File: src/rtl/dimm_burst_sequencer.sv
// dimm_burst_sequencer: schedules decoded RD/RDA/WR/WRA column commands
// at CL/CWL into a slot pool, then drives one registered beat per clock.
//
// Ports:
//   clk, reset                 clock, async active-high reset
//   RD, RDA, WR, WRA           one-hot decoded command pulses
//   cs_n[RANKS]                active-low rank selects
//   bg, ba, A[16:0]            bank group, bank, address (col, A12 = BL8)
//   dq_oe / dq_we              read / write beat active
//   beat_col/rank/bg/ba        address of the current beat
//   beat_last, dqs_t, ap_done  last beat, beat strobe, auto-precharge done
//   qfull, busy                slot pool full, any activity
//   cs_err, ovf_err, ovl_err   one-cycle error pulses
module dimm_burst_sequencer #(
    parameter int RANKS      = 1,
    parameter int BGWIDTH    = 2,
    parameter int BAWIDTH    = 2,
    parameter int COLWIDTH   = 10,
    parameter int CL         = 5,
    parameter int CWL        = 4,
    parameter int BURST_MODE = 0,
    parameter int SLOTS      = 4,
    localparam int RKW       = (RANKS > 1) ? $clog2(RANKS) : 1
) (
    input  logic                clk,
    input  logic                reset,
    input  logic                RD,
    input  logic                RDA,
    input  logic                WR,
    input  logic                WRA,
    input  logic [RANKS-1:0]    cs_n,
    input  logic [BGWIDTH-1:0]  bg,
    input  logic [BAWIDTH-1:0]  ba,
    input  logic [16:0]         A,
    output logic                dq_oe,
    output logic                dq_we,
    output logic [COLWIDTH-1:0] beat_col,
    output logic [RKW-1:0]      beat_rank,
    output logic [BGWIDTH-1:0]  beat_bg,
    output logic [BAWIDTH-1:0]  beat_ba,
    output logic                beat_last,
    output logic                dqs_t,
    output logic                ap_done,
    output logic                qfull,
    output logic                busy,
    output logic                cs_err,
    output logic                ovf_err,
    output logic                ovl_err
);

    localparam int LMAX = (CL > CWL) ? CL : CWL;
    localparam int CNTW = $clog2(LMAX);
    localparam int SW   = (SLOTS > 1) ? $clog2(SLOTS) : 1;
    localparam logic [CNTW-1:0] RD_CNT = CNTW'(CL - 1);
    localparam logic [CNTW-1:0] WR_CNT = CNTW'(CWL - 1);

    typedef struct packed {
        logic                wr;
        logic                ap;
        logic                bl8;
        logic [RKW-1:0]      rank;
        logic [BGWIDTH-1:0]  bg;
        logic [BAWIDTH-1:0]  ba;
        logic [COLWIDTH-1:0] col;
        logic [CNTW-1:0]     cnt;
    } slot_t;

    function automatic logic [COLWIDTH-1:0] beat_col_f(
        input logic [COLWIDTH-1:0] c,
        input logic [2:0]          b,
        input logic                bl8
    );
        logic [COLWIDTH-1:0] r;
        r = c;
        if (bl8) r[2:0] = c[2:0] + b;
        else     r[1:0] = c[1:0] + b[1:0];
        return r;
    endfunction

    slot_t            slot_q [SLOTS];
    slot_t            slot_d [SLOTS];
    logic [SLOTS-1:0] vld_q, vld_d;

    // Command decode
    logic           cmd, cs_any, cs_multi, cs_one, cmd_bl8;
    logic [RKW-1:0] cmd_rank;
    slot_t          new_slot;
    logic           unused_a;

    assign unused_a = ^A;
    assign cmd      = RD | RDA | WR | WRA;
    assign cs_one   = cs_any & ~cs_multi;
    assign cmd_bl8  = (BURST_MODE == 0) ? 1'b1 :
                      (BURST_MODE == 1) ? 1'b0 : A[12];

    always_comb begin : cs_decode
        cs_any   = 1'b0;
        cs_multi = 1'b0;
        cmd_rank = '0;
        for (int r = 0; r < RANKS; r++) begin
            if (!cs_n[r]) begin
                if (cs_any) cs_multi = 1'b1;
                cs_any   = 1'b1;
                cmd_rank = RKW'(r);
            end
        end
    end

    always_comb begin : new_slot_build
        new_slot      = '0;
        new_slot.wr   = WR | WRA;
        new_slot.ap   = RDA | WRA;
        new_slot.bl8  = cmd_bl8;
        new_slot.rank = cmd_rank;
        new_slot.bg   = bg;
        new_slot.ba   = ba;
        new_slot.col  = A[COLWIDTH-1:0];
        new_slot.cnt  = (WR | WRA) ? WR_CNT : RD_CNT;
    end

    // Launch detection; reads beat writes, then lowest index
    logic [SLOTS-1:0] launch;
    logic             rd_found, any_found, multi_launch;
    logic [SW-1:0]    rd_idx, any_idx, win_idx;
    slot_t            win;

    always_comb begin : arb
        launch    = '0;
        rd_found  = 1'b0;
        any_found = 1'b0;
        rd_idx    = '0;
        any_idx   = '0;
        for (int i = 0; i < SLOTS; i++) begin
            if (vld_q[i] && slot_q[i].cnt == '0) begin
                launch[i] = 1'b1;
                if (!any_found) begin
                    any_found = 1'b1;
                    any_idx   = SW'(i);
                end
                if (!rd_found && !slot_q[i].wr) begin
                    rd_found = 1'b1;
                    rd_idx   = SW'(i);
                end
            end
        end
        win_idx      = rd_found ? rd_idx : any_idx;
        multi_launch = |(launch & (launch - SLOTS'(1)));
        win          = slot_q[win_idx];
    end

    // Slot pool update; a launching slot is free for this cycle's command
    logic          free_found;
    logic [SW-1:0] free_idx;
    logic          cs_err_d, ovf_err_d;

    always_comb begin : slot_next
        vld_d      = vld_q;
        slot_d     = slot_q;
        cs_err_d   = 1'b0;
        ovf_err_d  = 1'b0;
        free_found = 1'b0;
        free_idx   = '0;
        for (int i = 0; i < SLOTS; i++) begin
            if (vld_q[i]) begin
                if (launch[i]) vld_d[i] = 1'b0;
                else slot_d[i].cnt = slot_q[i].cnt - CNTW'(1);
            end
            if ((!vld_q[i] || launch[i]) && !free_found) begin
                free_found = 1'b1;
                free_idx   = SW'(i);
            end
        end
        if (cmd) begin
            if (cs_multi) begin
                cs_err_d = 1'b1;
            end else if (cs_one) begin
                if (free_found) begin
                    vld_d[free_idx]  = 1'b1;
                    slot_d[free_idx] = new_slot;
                end else begin
                    ovf_err_d = 1'b1;
                end
            end
        end
    end

    // Beat engine; output registers hold the current beat
    logic                in_prog, launch_ok;
    logic [2:0]          idx_q, idx_d;
    logic                len8_q, len8_d, ap_q, ap_d;
    logic [COLWIDTH-1:0] col_q, col_d;
    logic                oe_q, oe_d, we_q, we_d;
    logic [COLWIDTH-1:0] bcol_q, bcol_d;
    logic [RKW-1:0]      brank_q, brank_d;
    logic [BGWIDTH-1:0]  bbg_q, bbg_d;
    logic [BAWIDTH-1:0]  bba_q, bba_d;
    logic                last_q, last_d, dqs_q, dqs_d, apd_q, apd_d;
    logic                qfull_q, qfull_d, busy_q, busy_d;
    logic                cserr_q, ovf_q, ovl_q, ovl_d;

    always_comb begin : burst_next
        in_prog   = (oe_q | we_q) & ~last_q;
        launch_ok = any_found & ~in_prog;
        ovl_d     = any_found & (in_prog | multi_launch);
        oe_d      = 1'b0;
        we_d      = 1'b0;
        idx_d     = '0;
        len8_d    = 1'b0;
        ap_d      = 1'b0;
        col_d     = '0;
        bcol_d    = '0;
        brank_d   = '0;
        bbg_d     = '0;
        bba_d     = '0;
        unique case (1'b1)
            launch_ok: begin
                oe_d    = ~win.wr;
                we_d    = win.wr;
                len8_d  = win.bl8;
                ap_d    = win.ap;
                col_d   = win.col;
                bcol_d  = win.col;
                brank_d = win.rank;
                bbg_d   = win.bg;
                bba_d   = win.ba;
            end
            in_prog: begin
                oe_d    = oe_q;
                we_d    = we_q;
                idx_d   = idx_q + 3'd1;
                len8_d  = len8_q;
                ap_d    = ap_q;
                col_d   = col_q;
                bcol_d  = beat_col_f(col_q, idx_d, len8_q);
                brank_d = brank_q;
                bbg_d   = bbg_q;
                bba_d   = bba_q;
            end
            default: ;
        endcase
        last_d  = (oe_d | we_d) & (idx_d == (len8_d ? 3'd7 : 3'd3));
        apd_d   = last_d & ap_d;
        dqs_d   = (oe_d | we_d) & ~dqs_q;
        qfull_d = &vld_d;
        busy_d  = (|vld_d) | oe_d | we_d;
    end

    always_ff @(posedge clk or posedge reset) begin
        if (reset) begin
            vld_q <= '0;
            for (int i = 0; i < SLOTS; i++) slot_q[i] <= '0;
            idx_q   <= '0;
            len8_q  <= 1'b0;
            ap_q    <= 1'b0;
            col_q   <= '0;
            oe_q    <= 1'b0;
            we_q    <= 1'b0;
            bcol_q  <= '0;
            brank_q <= '0;
            bbg_q   <= '0;
            bba_q   <= '0;
            last_q  <= 1'b0;
            dqs_q   <= 1'b0;
            apd_q   <= 1'b0;
            qfull_q <= 1'b0;
            busy_q  <= 1'b0;
            cserr_q <= 1'b0;
            ovf_q   <= 1'b0;
            ovl_q   <= 1'b0;
        end else begin
            vld_q <= vld_d;
            for (int i = 0; i < SLOTS; i++) slot_q[i] <= slot_d[i];
            idx_q   <= idx_d;
            len8_q  <= len8_d;
            ap_q    <= ap_d;
            col_q   <= col_d;
            oe_q    <= oe_d;
            we_q    <= we_d;
            bcol_q  <= bcol_d;
            brank_q <= brank_d;
            bbg_q   <= bbg_d;
            bba_q   <= bba_d;
            last_q  <= last_d;
            dqs_q   <= dqs_d;
            apd_q   <= apd_d;
            qfull_q <= qfull_d;
            busy_q  <= busy_d;
            cserr_q <= cs_err_d;
            ovf_q   <= ovf_err_d;
            ovl_q   <= ovl_d;
        end
    end

    assign dq_oe     = oe_q;
    assign dq_we     = we_q;
    assign beat_col  = bcol_q;
    assign beat_rank = brank_q;
    assign beat_bg   = bbg_q;
    assign beat_ba   = bba_q;
    assign beat_last = last_q;
    assign dqs_t     = dqs_q;
    assign ap_done   = apd_q;
    assign qfull     = qfull_q;
    assign busy      = busy_q;
    assign cs_err    = cserr_q;
    assign ovf_err   = ovf_q;
    assign ovl_err   = ovl_q;

endmodule

File: config.mk
export PLATFORM = asap7
export DESIGN_NAME = dimm_burst_sequencer
export DESIGN_NICKNAME = d
export VERILOG_FILES = /design/src/rtl/dimm_burst_sequencer.sv
export SDC_FILE = /design/constraint.sdc
export NUM_CORES = 1
export LEC_CHECK = 0
export BUFFER_PORTS_ARGS = -buffer_cell BUFx2_ASAP7_75t_R
export CORE_ASPECT_RATIO = 0.7
export CORE_UTILIZATION = 50
export CORNER = WC
export DETAILED_ROUTE_END_ITERATION = 7
export PLACE_DENSITY = 0.8
export REMOVE_ABC_BUFFERS = 1
export SYNTH_ARGS = -nofsm -noshare
export SYNTH_HDL_FRONTEND = slang
export SYNTH_SLANG_ARGS = --single-unit
File: constraint.sdc
# times in ps, capacitances in fF
create_clock -name clk -period 850 [get_ports clk]
set_clock_uncertainty 10 [all_clocks]
set_input_delay 85 -clock clk [delete_from_list [all_inputs] [get_ports clk]]
set_output_delay 85 -clock clk [all_outputs]
set_load 1 [all_outputs]
Word level (Yosys, flattened, before mapping)

Index checks and enable logic that the tools add are counted.

Logic and storage cells: 206
Output and inout bits: 25
Register bits after elaboration: 127

Reduce and logical (&&, ||, !) cells: 36
Muxes and demuxes: 82
Order comparisons: 5
$add $sub $neg: 8
Eq/ne operators: 1
Bitwise operators: 24

Operator list:

| operator                                                           | count |
|---|---|
| 84-bit two-way mux                                                 | 2 |
| 84-bit bitwise mux                                                 | 1 |
| 66-bit two-way mux                                                 | 1 |
| 21-bit two-way mux                                                 | 3 |
| 21-bit binary-select mux with 2-bit select                         | 1 |
| 21-bit demux with 2-bit select                                     | 1 |
| 10-bit one-hot mux with 2 select lines                             | 2 |
| 1-bit two-way mux                                                  | 37 |
| 3-bit two-way mux                                                  | 11 |
| 2-bit two-way mux                                                  | 12 |
| 1-bit logical NOT                                                  | 13 |
| 1-bit logical AND                                                  | 12 |
| 3-bit logical NOT                                                  | 4 |
| 4-bit two-way mux                                                  | 3 |
| 3-bit by 1-bit subtractor with 3-bit output, second input constant | 4 |
| 1-bit OR                                                           | 10 |
| 1-bit one-hot mux with 2 select lines                              | 5 |
| 2-bit one-hot mux with 2 select lines                              | 2 |
| 4-bit OR reduction                                                 | 2 |
| 1-bit AND                                                          | 6 |
| 3-bit >= comparator, second input constant                         | 2 |
| 2-bit NOT with 3-bit output                                        | 2 |
| 4-bit AND                                                          | 1 |
| 1-bit logical OR                                                   | 4 |
| other kinds (12)                                                   | 15 |

Depth between registers and ports, before layout

Gate-level depths: netlist of the first run.

Depth after elaboration: 25
Mapped depth: 12
Depth with buffers taken out: 8

Worst setup path before layout of the first run

Ideal clock, no wire load.

Path kind: register to register
From: register slot_q[21] (netlist name)
To: register bbg_q[1], in the netlist beat_bg[1]
Data arrival time: 497.4 ps
Path buffers: 2
Setup slack: 307.8 ps
Library setup time: 34.8 ps
Cell stages (with the launch flop): 11
Path through: DFFASRHQNx1 -> NAND3x2 -> OR3x1 -> AO32x1 -> AO21x2 -> BUFx6f -> BUFx4f -> AO21x1 -> OA211x2 -> AOI211x1 -> AO21x1

Cells in the longest elaborated chain, start to end: 13
Elaborated cells between the ends (all ways): 22
Those cells by class: mux: 16; bitwise: 2; reduce/logical: 4

RTL lines:

| what                                                   | RTL line | RTL |
|---|---|---|
| 3-bit logical NOT (*)                                  | 134      | `if (vld_q[i] && slot_q[i].cnt == '0) begin` |
| 1-bit logical AND (*)                                  | 134      |  |
| 1-bit two-way mux                                      | 134      |  |
| 1-bit logical NOT                                      | 140      | `if (!rd_found && !slot_q[i].wr) begin` |
| 1-bit logical AND                                      | 140      |  |
| 2-bit two-way mux or 1-bit two-way mux (tied branches) | 140      |  |
| 2-bit two-way mux or 1-bit two-way mux (tied branches) | 134      |  |
| 2-bit two-way mux                                      | 146      | `win_idx = rd_found ? rd_idx : any_idx;` |
| 2-bit NOT with 3-bit output (implied by the code)      | 148      | `win = slot_q[win_idx];` |
| 21-bit binary-select mux with 2-bit select             | 148      |  |
| 21-bit two-way mux (implied by the code) (2 in series) | 148      |  |
| 2-bit one-hot mux with 2 select lines (*)              | 215      | `unique case (1'b1)` |
| end signal, assigned                                   | 281      | `bbg_q <= bbg_d;` |
| end, declared                                          | 195      | `logic [BGWIDTH-1:0] bbg_q, bbg_d;` |

Every way passes the cells marked *; elsewhere a longest branch is shown, timed or not. The select of a mux whose other input is x is not followed.
A chain may end at the register's enable or synchronous reset.

Final worst setup path of the first run

From: register vld_q[0]
To: register bba_q[1], in the netlist beat_ba[1]

Cells in the longest elaborated chain, start to end: 20
Elaborated cells between the ends (all ways): 37
Those cells by class: mux: 28; bitwise: 2; reduce/logical: 7

RTL lines:

| what                                                   | RTL line | RTL |
|---|---|---|
| start, declared                                        | 82       | `logic [SLOTS-1:0] vld_q, vld_d;` |
| start signal, assigned                                 | 271      | `vld_q <= vld_d;` |
| 1-bit logical AND (*)                                  | 134      |  |
| 1-bit two-way mux                                      | 134      |  |
| 1-bit logical NOT                                      | 140      |  |
| 1-bit logical AND                                      | 140      |  |
| 1-bit two-way mux                                      | 140      |  |
| 1-bit two-way mux                                      | 134      |  |
| 1-bit logical NOT                                      | 140      |  |
| 1-bit logical AND                                      | 140      |  |
| (+3 left out)                                          | n/a      |  |
| 1-bit logical AND                                      | 140      |  |
| 2-bit two-way mux or 1-bit two-way mux (tied branches) | 140      |  |
| 2-bit two-way mux or 1-bit two-way mux (tied branches) | 134      |  |
| 2-bit two-way mux                                      | 146      |  |
| 2-bit NOT with 3-bit output (implied by the code)      | 148      |  |
| 21-bit binary-select mux with 2-bit select             | 148      |  |
| 21-bit two-way mux (implied by the code) (2 in series) | 148      |  |
| 2-bit one-hot mux with 2 select lines (*)              | 215      |  |
| end signal, assigned                                   | 261      | `bba_q <= '0;` |
| end signal, assigned                                   | 282      | `bba_q <= bba_d;` |
| end, declared                                          | 196      | `logic [BAWIDTH-1:0] bba_q, bba_d;` |

Marks and branches as above.

==> reports/metrics.yaml, run 1 <==
totalPowerFinal_mw: 0.775
setup_viol: 0
nets: 789
numCtsBuffers: 17
final_cells: 853
place_inst: 807
power_leakage_nw: 973
drive_above_1_share_pct: 30.4
synth.area.top_cells: "DFFASRHQNx1 (51%), OA21x2 (8.0%), NAND2x1 (6.8%)"
reg2reg_depth: 8
min_from: "WR"
synthFlopType: "DFFASRHQNx1"
synth_warnings: 1
peakVddDrop_mv: 4.62
postCtsHoldBufs: 16
grt_overflow: 0
fmax_mhz: 1370
grt_pass1_vias: 5682
path_class: "flip-flop to flip-flop"
whs_path_depth: 3
clockBufferDepth: 2
port-buffer-count: 43
multi_input_area_um2: 38.5
hpwl_um: 1090
cts_tree: "done"
num_vias: 6146
power.density_mw_per_mm2: 7380
critPathRequiredTime_ps: 951
die_width_um: 18.1
cp.arrival_ps: 829
rsz0062_at_grt: "false"
cts_root_buffer: "BUFx4"
grt_max_degree: 80
grt_use_total_pct: 8.87
avgRoutedWirePerCell_um: 1.98
maxSlewViolCount: 0
status: "finished, final reports clean"
r2r-start: "vld_q[0]"
synth.avg_cell_area_um2: 0.153
fp.dieH_um: 13.3
core_um2: 178
synth_top_area_share_pct: 51.1
antenna_left: 0
holdCritPathClass: "input port to flip-flop"
rows: 41
cts.sinks: 122
io-pin-count: 53
postSynth.asyncResetShare_pct: 100
dieArea_um2: 240
htreeDepth: 4
r2r_slack_ps: 122
routed_wl_um: 1690
drt-pass1-iter-count: 3
insertedDiodeCount: 0
synth.distinct_cells: 46
fillCellCount: 880
synth.yosys.seq_area_share_pct: 51.1
synthCells: 592
critPathMaxFanout: 30
cts_resized: 0
synth_area_um2: 90.4
grt_pass1_wl_um: 2770
r2r-end: "beat_ba[1]"
drc: 0
hold_violations: 0
fin_crit_ps: 728
insertion_delay_ps: 123
drt_iter0_drc: 163
yosys.area.top_type: "DFFASRHQNx1"
ys_ff_latch: 122
slew_headroom_pct: 16.8
setup-tns-final_ps: 0
worst_pin_slew_ps: 266
cts_setup_buffers: 0
cp-end-kind: "flip-flop"
worst_setup_path_start_kind: "flip-flop"
min_period_over_period_pct: 85.6
synthToLayoutAreaGrowth_pct: 16.0
max_cap_violations: 0
start_util_pct: 50.9
seqCellArea_um2: 46.2
gp_congestion: 0.557
via_per_inst: 7.21
holdPathEnd: "slot_q[23]"
path_clk_slew_ps: 22
cell usage after synthesis, types with 2 or more instances:
master / number
AOI211x1: 10
DFFASRHQNx1: 122
AO32x1: 4
AND3x1: 25
AO221x1: 3
NAND2x2: 2
XOR2x2: 2
OAI22x1: 4
OR3x1: 11
BUFx4f: 2
BUFx2: 29
BUFx6f: 4
OR4x1: 8
OR2x2: 11
AND2x2: 26
AO21x2: 2
OAI21x1: 14
AOI21x1: 6
AND4x1: 3
OA211x2: 11
NOR2x1: 15
XNOR2x2: 4
NAND2x1: 70
OA21x2: 71
NAND3x1: 3
INVx1: 50
AO21x1: 61
final cells by class:
| cell class | instances | area share (%) |
|---|---|---|
| sequential | 122 | 44.1 |
| timing repair buffer | 64 | 4.60 |
| inverter | 51 | 2.22 |
| tap | 82 | 2.28 |
| clock inverter | 4 | 0.292 |
| clock buffer | 26 | 4.65 |
| tie | 124 | 5.17 |
| multi-input combinational | 380 | 36.7 |
critical path, cell delays in order (launching register included):
cell and delay (ps):
DFFASRHQNx1 146, INVx5 27, AND4x1 96, NOR2x1 48
AO21x2 104, NAND2x2 125, AOI211x1 67, AO21x1 44
AO22x2 38
flip-flops by register name, summed over array words and instances, names as in the netlist, 2 cells and up:
register and count:
beat_bg 2, slot_q 80, idx_q 3, vld_q 4, beat_ba 2, beat_col 10, col_q 10
cells by family after synthesis:
logic type,after synthesis,share of synthesized area [%]
buf+inv,88,6.16
fa+ha+maj,2,0.371
flops,122,51.1
compound gates,190,22.4
simple gates,182,18.8
xor+xnor,6,1.06
other cells,2,0.0967
through the flow:
stage / instance area (µm²) / hold slack (ps) / setup WS (ps) / util, %
floorplan: 92.5 / 66.9 / 140 / -
global placement: 98.6 / 70.1 / 155 / 55.5
detailed placement: 98.6 / 71.4 / 141 / 55.5
CTS: 105 / 5.64 / 136 / 59.1
global route: 105 / 1.82 / 97.6 / 59.1
finish: 105 / 6.57 / 122 / 59.1
cells in the final DEF, fill, tap and decap left out, types with 4 or more instances in the layout:
cell type / count
BUFx10: 21
AO21x1: 61
OR3x1: 11
AND3x1: 25
AO32x1: 4
NOR2x1: 15
TIEHIx1: 122
XNOR2x2: 4
AND2x2: 26
OA211x2: 11
OR2x2: 11
BUFx2: 63
OR4x1: 8
AOI21x1: 6
NAND2x1: 70
OAI21x1: 14
OAI22x1: 4
OA21x2: 71
AOI211x1: 10
DFFASRHQNx1: 122
INVx1: 49
layer usage:
| layer | routed length, µm | global-route usage [%] |
|---|---|---|
| M7 | 0 | 0 |
| M5 | 34 | 2.19 |
| M3 | 828 | 17.1 |
| M6 | 0 | 0 |
| M2 | 619 | 21.5 |
| M4 | 203 | 2.99 |
report_power, final:
group / internal, mW / leakage, nW / switching (mW)
clock network: 0.0934 / 104 / 0.0517
logic: 0.184 / 562 / 0.186
registers: 0.216 / 307 / 0.0429
worst max path at each step:
stage	from	to	slack [ps]	depth (start not counted)
2_1_floorplan	vld_q[0]	slot_q[62]	140	6
3_3_place_gp	vld_q[0]	beat_col[4]	155	8
3_5_place_dp	vld_q[3]	col_q[4]	141	8
4_1_cts	vld_q[0]	col_q[4]	136	8
5_1_grt	vld_q[0]	beat_ba[1]	98	8
6_report	vld_q[0]	beat_ba[1]	122	8
Note: power is estimated with default switching activity, not from simulation.
==> run 2, diff against run 1 <==
--- a/config.mk
+++ b/config.mk
@@ -10,6 +10,7 @@
 export CORE_UTILIZATION = 50
 export CORNER = WC
 export DETAILED_ROUTE_END_ITERATION = 7
+export MAX_ROUTING_LAYER = M5
 export PLACE_DENSITY = 0.8
 export REMOVE_ABC_BUFFERS = 1
 export SYNTH_ARGS = -nofsm -noshare
==> reports/metrics.yaml, run 2 (synthesis results as in run 1) <==
htreeDepth: 4  # unchanged
cp-end-kind: "flip-flop"  # unchanged
place_ws_ps: 148  # was 141 ps
worst_setup_path_start_kind: "flip-flop"  # unchanged
largest_reg_flops: 80  # unchanged
numCtsBuffers: 17  # unchanged
start_util_pct: 50.9  # unchanged
wl_m4_um: 193  # was 203 µm
critPathMaxFanout: 30  # unchanged
clockBufferDepth: 2  # unchanged
insertion_delay_ps: 124  # was 123 ps
setup_viol: 0  # unchanged
via_per_inst: 7.11  # was 7.21
place_inst: 807  # unchanged
cts_setup_buffers: 0  # unchanged
fin_crit_ps: 722  # was 728 ps
dieArea_um2: 240  # unchanged
fmax_mhz: 1380  # was 1370 MHz
fp.dieH_um: 13.3  # unchanged
path_clk_slew_ps: 22  # about the same
rows: 41  # unchanged
drt-pass1-iter-count: 4  # was 3
status: "finished, final reports clean"  # unchanged
cts.sinks: 122  # unchanged
critPathRequiredTime_ps: 950  # was 951 ps
cts_tree: "done"  # unchanged
multi_input_area_um2: 38.5  # unchanged
gp_congestion: 0.630  # was 0.557
maxSlewViolCount: 0  # unchanged
hold_violations: 0  # unchanged
cp_slowest_cell: "DFFASRHQNx1"  # unchanged
core_um2: 178  # unchanged
port-buffer-count: 43  # unchanged
wl_m2_um: 620  # was 619 µm
worst_pin_slew_ps: 261  # was 266 ps
io-pin-count: 53  # unchanged
fillCellCount: 814  # was 880
avgRoutedWirePerCell_um: 1.98  # about the same
power.density_mw_per_mm2: 7360  # was 7380 mW/mm²
setup-tns-final_ps: 0  # unchanged
insertedDiodeCount: 0  # unchanged
drc: 0  # unchanged
cts_root_buffer: "BUFx4"  # unchanged
grt_pass1_vias: 5690  # was 5682
drt_iter0_drc: 133  # was 163
totalPowerFinal_mw: 0.772  # was 0.775 mW
grt_pass1_wl_um: 2760  # was 2770 µm
hold_slack_ps: 1.88  # was 6.57 ps
routed_wl_um: 1690  # about the same
min_period_over_period_pct: 84.9  # was 85.6%
antenna_left: 0  # unchanged
hpwl_um: 1070  # was 1090 µm
layout_common_cells: "DFFASRHQNx1 (122), TIEHIx1 (122), OA21x2 (71), NAND2x1 (70)"  # was DFFASRHQNx1 (122), TIEHIx1 (122), OA21x2 (71), NAND2x1 (70), BUFx2 (63)
nets: 788  # was 789
synthToLayoutAreaGrowth_pct: 15.9  # was 16.0%
cp.arrival_ps: 822  # was 829 ps
path_cells: "INVx5 -> AND4x1 -> NOR2x1 -> AO21x2 -> NAND2x2 -> OA211x2 -> AOI211x1 -> AO21x1"  # was INVx5 -> AND4x1 -> NOR2x1 -> AO21x2 -> NAND2x2 -> AOI211x1 -> AO21x1 -> AO22x2
crit_family: "simple AND/OR/NAND/NOR gates"  # unchanged
peakVddDrop_mv: 3.87  # was 4.62 mV
grt_overflow: 0  # unchanged
slew_headroom_pct: 18.5  # was 16.8%
cp.buffers_inverters: 1  # unchanged
grt_use_total_pct: 11.5  # was 8.87%
max_cap_violations: 0  # unchanged
seqCellArea_um2: 46.2  # unchanged
grt_max_degree: 68  # was 80
drive_above_1_share_pct: 30.3  # was 30.4%
holdCritPathClass: "input port to async pin"  # was input port to flip-flop
top_register: "slot_q"  # unchanged
power_leakage_nw: 970  # was 973 nW
wl_m3_um: 841  # was 828 µm
layout_setup_ws_ps: 128  # was 122 ps
critPathMaxStageDelay_ps: 148  # was 146 ps
num_vias: 6061  # was 6146
final_cells: 852  # was 853
path_class: "flip-flop to flip-flop"  # unchanged
die_width_um: 18.1  # unchanged
rsz0062_at_grt: "false"  # unchanged
==> run 2: cell types whose count changed in the layout (fill, tap and decap cells not counted), sizes merged <==
cell  change
INV       +1
BUF       -2
==> run 2: timing repair <==
action                                 in CTS  in global routing
endpoints found under the hold margin      57                  0
hold buffers                               15                  0
gates resized for setup                     0                  0
==> run 2: area by class of cell <==
type | count | area share, %
clock buffer | 25 | 4.54
clock inverter | 5 | 0.348
inverter | 51 | 2.23
multi-input combinational | 380 | 36.8
sequential | 122 | 44.1
tap | 82 | 2.28
tie | 124 | 5.18
timing repair buffer | 63 | 4.54
==> run 2: path summary, 6_finish.rpt <==
path | to | cells past startpoint | startpoint | slack [ps]
min in group clk | slot_q[23] | 3 | WR | 10
setup reg to reg | beat_col[4] | 8 | vld_q[0] | 128
hold / removal | busy | 2 | reset | 2
setup / recovery | beat_col[4] | 8 | vld_q[0] | 128
max in group asynchronous | slot_q[54] | 3 | reset | 578
hold reg to reg | slot_q[60] | 1 | slot_q[60] | 72
==> run 2: per-layer routing <==
layer,global-route usage (%),up-vias,part of all wire [%]
M2,21.2,3401,37
M4,2.43,37,11
M3,17.6,409,50
M1,-,2214,-
M6,-,0,0
M7,-,-,0
M5,2.25,0,2.0
==> run 2: through the flow <==
stage          util, %  cell area [µm²]
6_report          59.0              105
3_3_place_gp      55.5             98.6
4_1_cts           59.0              105
5_1_grt           59.0              105
2_1_floorplan        -             92.5
3_5_place_dp      55.5             98.6
==> run 2: power by group <==
| part | internal [mW] | total (mW) | leakage [nW] | switching (mW) |
|---|---|---|---|---|
| clock network | 0.0913 | 0.143 | 102 | 0.0519 |
| registers | 0.216 | 0.259 | 307 | 0.0431 |
| logic | 0.183 | 0.369 | 561 | 0.185 |
==> run 3, diff against run 2 <==
--- a/config.mk
+++ b/config.mk
@@ -5,6 +5,7 @@
 export SDC_FILE = /design/constraint.sdc
 export NUM_CORES = 1
 export LEC_CHECK = 0
+export ABC_AREA = 1
 export BUFFER_PORTS_ARGS = -buffer_cell BUFx2_ASAP7_75t_R
 export CORE_ASPECT_RATIO = 0.7
 export CORE_UTILIZATION = 50
==> constraint.sdc (replaced) <==
# times in ps, capacitances in fF
create_clock -name clk -period 750 [get_ports clk]
set_clock_uncertainty 10 [all_clocks]
set_input_delay 75 -clock clk [delete_from_list [all_inputs] [get_ports clk]]
set_output_delay 75 -clock clk [all_outputs]
set_load 1 [all_outputs]
==> reports/metrics.yaml, run 3 <==
power.density_mw_per_mm2: 9550  # was 7360 mW/mm²
holdCritPathClass: "input port to async pin"  # unchanged
rsz0062_at_grt: "false"  # unchanged
synth_most_common_cell: "DFFASRHQNx1"  # unchanged
postCtsHoldBufs: 16  # was 15
cts_resized: 0  # unchanged
power_leakage_nw: 930  # was 970 nW
via_per_inst: 6.72  # was 7.11
drc: 0  # unchanged
setup-tns-final_ps: 0  # unchanged
cts_tree: "done"  # unchanged
synth.area.top_cells: "DFFASRHQNx1 (52%), AO21x1 (11%), NOR2x1 (7.7%)"  # was DFFASRHQNx1 (51%), OA21x2 (8.0%), NAND2x1 (6.8%)
hold_violations: 0  # unchanged
insertion_delay_ps: 125  # was 124 ps
worst_setup_path_start_kind: "flip-flop"  # unchanged
synthFlopType: "DFFASRHQNx1"  # unchanged
drive_above_1_share_pct: 22.4  # was 30.3%
synth_area_um2: 89.0  # was 90.4 µm²
synth_warnings: 1  # unchanged
dieArea_um2: 236  # was 240 µm²
yosys.area.top_type: "DFFASRHQNx1"  # unchanged
gp_congestion: 0.622  # was 0.630
grt_max_degree: 78  # was 68
place_ws_ps: 90.3  # was 148 ps
power_frac_seq_pct: 29.2  # was 33.6%
largest_reg_flops: 80  # unchanged
switchingPower_mw: 0.423  # was 0.280 mW
routed_wl_um: 1660  # was 1690 µm
fmax_mhz: 1490  # was 1380 MHz
synth.yosys.seq_area_share_pct: 51.9  # was 51.1%
critPathMaxFanout: 27  # was 30
multi_input_area_um2: 36.5  # was 38.5 µm²
path_class: "flip-flop to flip-flop"  # unchanged
grt_use_total_pct: 11.4  # was 11.5%
synth.distinct_cells: 36  # was 46
fin_util_pct: 60.1  # was 59.0%
peakVddDrop_mv: 4.86  # was 3.87 mV
drt-pass1-iter-count: 4  # unchanged
port-buffer-count: 43  # unchanged
seqCellArea_um2: 46.2  # unchanged
combPwrFrac_pct: 54.8  # was 47.8%
clockBufferDepth: 2  # unchanged
cts_setup_buffers: 0  # unchanged
synthToLayoutAreaGrowth_pct: 18.7  # was 15.9%
rows: 41  # unchanged
fin_crit_ps: 673  # was 722 ps
r2r_slack_ps: 77  # was 128 ps
insertedDiodeCount: 0  # unchanged
io-pin-count: 53  # unchanged
top_register: "slot_q"  # unchanged
cp-end-kind: "flip-flop"  # unchanged
avgRoutedWirePerCell_um: 1.87  # was 1.98 µm
slew_headroom_pct: 19.2  # was 18.5%
nets: 824  # was 788
synthCells: 604  # was 592
fp.dieH_um: 13.2  # was 13.3 µm
synth_top_area_share_pct: 51.9  # was 51.1%
htreeDepth: 4  # unchanged
hpwl_um: 1130  # was 1070 µm
worst_pin_slew_ps: 258  # was 261 ps
layout_setup_ws_ps: 77.4  # was 128 ps
setup_viol: 0  # unchanged
maxSlewViolCount: 0  # unchanged
cts.sinks: 122  # unchanged
status: "finished, final reports clean"  # unchanged
switching_share_pct: 41.9  # was 36.3%
internal-power_mw: 0.585  # was 0.491 mW
cts_root_buffer: "BUFx4"  # unchanged
path_clk_slew_ps: 22  # about the same
postSynth.asyncResetShare_pct: 100  # unchanged
ys_ff_latch: 122  # unchanged
core_um2: 176  # was 178 µm²
drt_iter0_drc: 130  # was 133
grt_pass1_wl_um: 2680  # was 2760 µm
antenna_left: 0  # unchanged
min_period_over_period_pct: 89.7  # was 84.9%
synth.avg_cell_area_um2: 0.147  # was 0.153 µm²
grt_overflow: 0  # unchanged
numCtsBuffers: 17  # unchanged
num_vias: 5983  # was 6061
max_cap_violations: 0  # unchanged
cp.arrival_ps: 743  # was 822 ps
totalPowerFinal_mw: 1.01  # was 0.772 mW
p_clk_share_pct: 16.0  # was 18.6%
start_util_pct: 50.7  # was 50.9%
synth_common_cells: "DFFASRHQNx1 (122), AO21x1 (115), INVx1 (81)"  # was DFFASRHQNx1 (122), OA21x2 (71), NAND2x1 (70)
fillCellCount: 844  # was 814
die_width_um: 17.9  # was 18.1 µm
critPathRequiredTime_ps: 821  # was 950 ps
layout_common_cells: "DFFASRHQNx1 (122), TIEHIx1 (122), AO21x1 (114), INVx1 (80)"  # was DFFASRHQNx1 (122), TIEHIx1 (122), OA21x2 (71), NAND2x1 (70)
grt_pass1_vias: 5436  # was 5690
## run 3: path summary, 6_finish.rpt
path,start,endpoint,cells after the start
min,reset,beat_col[5],3
min reg2reg,col_q[5],beat_col[5],1
max in group asynchronous,reset,slot_q[24],4
min in group clk,A[2],slot_q[47],3
max,slot_q[63],col_q[8],11
max reg2reg,slot_q[63],col_q[8],11
## run 3: power by group through the flow
stage,logic (mW),clock network [mW],registers (mW)
final,0.553,0.162,0.294
after global routing,0.580,0.169,0.298
after CTS,0.552,0.162,0.294
after detailed placement,0.548,0,0.297
after global placement,0.539,0,0.294
after floorplan,0.471,0,0.292
## run 3: kinds of logic (layout without fill, tap and decap cells)
| group | after synthesis | count (layout) | synth area share, % |
|---|---|---|---|
| flip-flops | 122 | 122 | 51.9 |
| adder cells (fa/ha/maj) | 2 | 2 | 0.377 |
| AO/OA/AOI/OAI | 199 | 199 | 22.7 |
| AND/OR/NAND/NOR | 156 | 156 | 17.0 |
| XOR/XNOR | 5 | 5 | 0.901 |
| other | 2 | 124 | 0.0982 |
| buffers and inverters | 118 | 200 | 6.98 |
## run 3: stage by stage
| step | hold WS [ps] | cell area, µm² | std cells |
|---|---|---|---|
| 5_1_grt | 0.212 | 106 | 890 |
| 2_1_floorplan | 69.6 | 92.0 | 694 |
| 6_report | 2.15 | 106 | 890 |
| 3_5_place_dp | 73.6 | 98.6 | 832 |
| 4_1_cts | 2.91 | 105 | 880 |
| 3_3_place_gp | 73.0 | 98.6 | 832 |
## run 3: cell type report
cell class	count	area share (%)
Clock buffer	21	3.90
Clock inverter	11	0.979
Tap cell	82	2.26
Tie cell	124	5.13
Sequential cell	122	43.8
Inverter	86	3.70
Multi-Input combinational cell	362	34.5
Timing Repair Buffer	82	5.74
## run 3: layer usage
metal  track usage [%]  up-vias  routed length (µm)
M6                   -        0                   0
M5                1.90        0                  33
M4                2.79       47                 212
M3                16.8      387                 817
M2                21.6     3325                 600
M1                   -     2224                   -
M7                   -        -                   0
## run 3: critical path, stage by stage (launching register included)
cell and delay, ps:
DFFASRHQNx1 113, INVx1 37, NOR2x2 30, NAND3x1 31, NAND2x1 26, INVx1 38, NAND2x1 24, OAI21x1 92
BUFx3 107, NAND2x1 25, OA211x2 64, OAI22x1 24
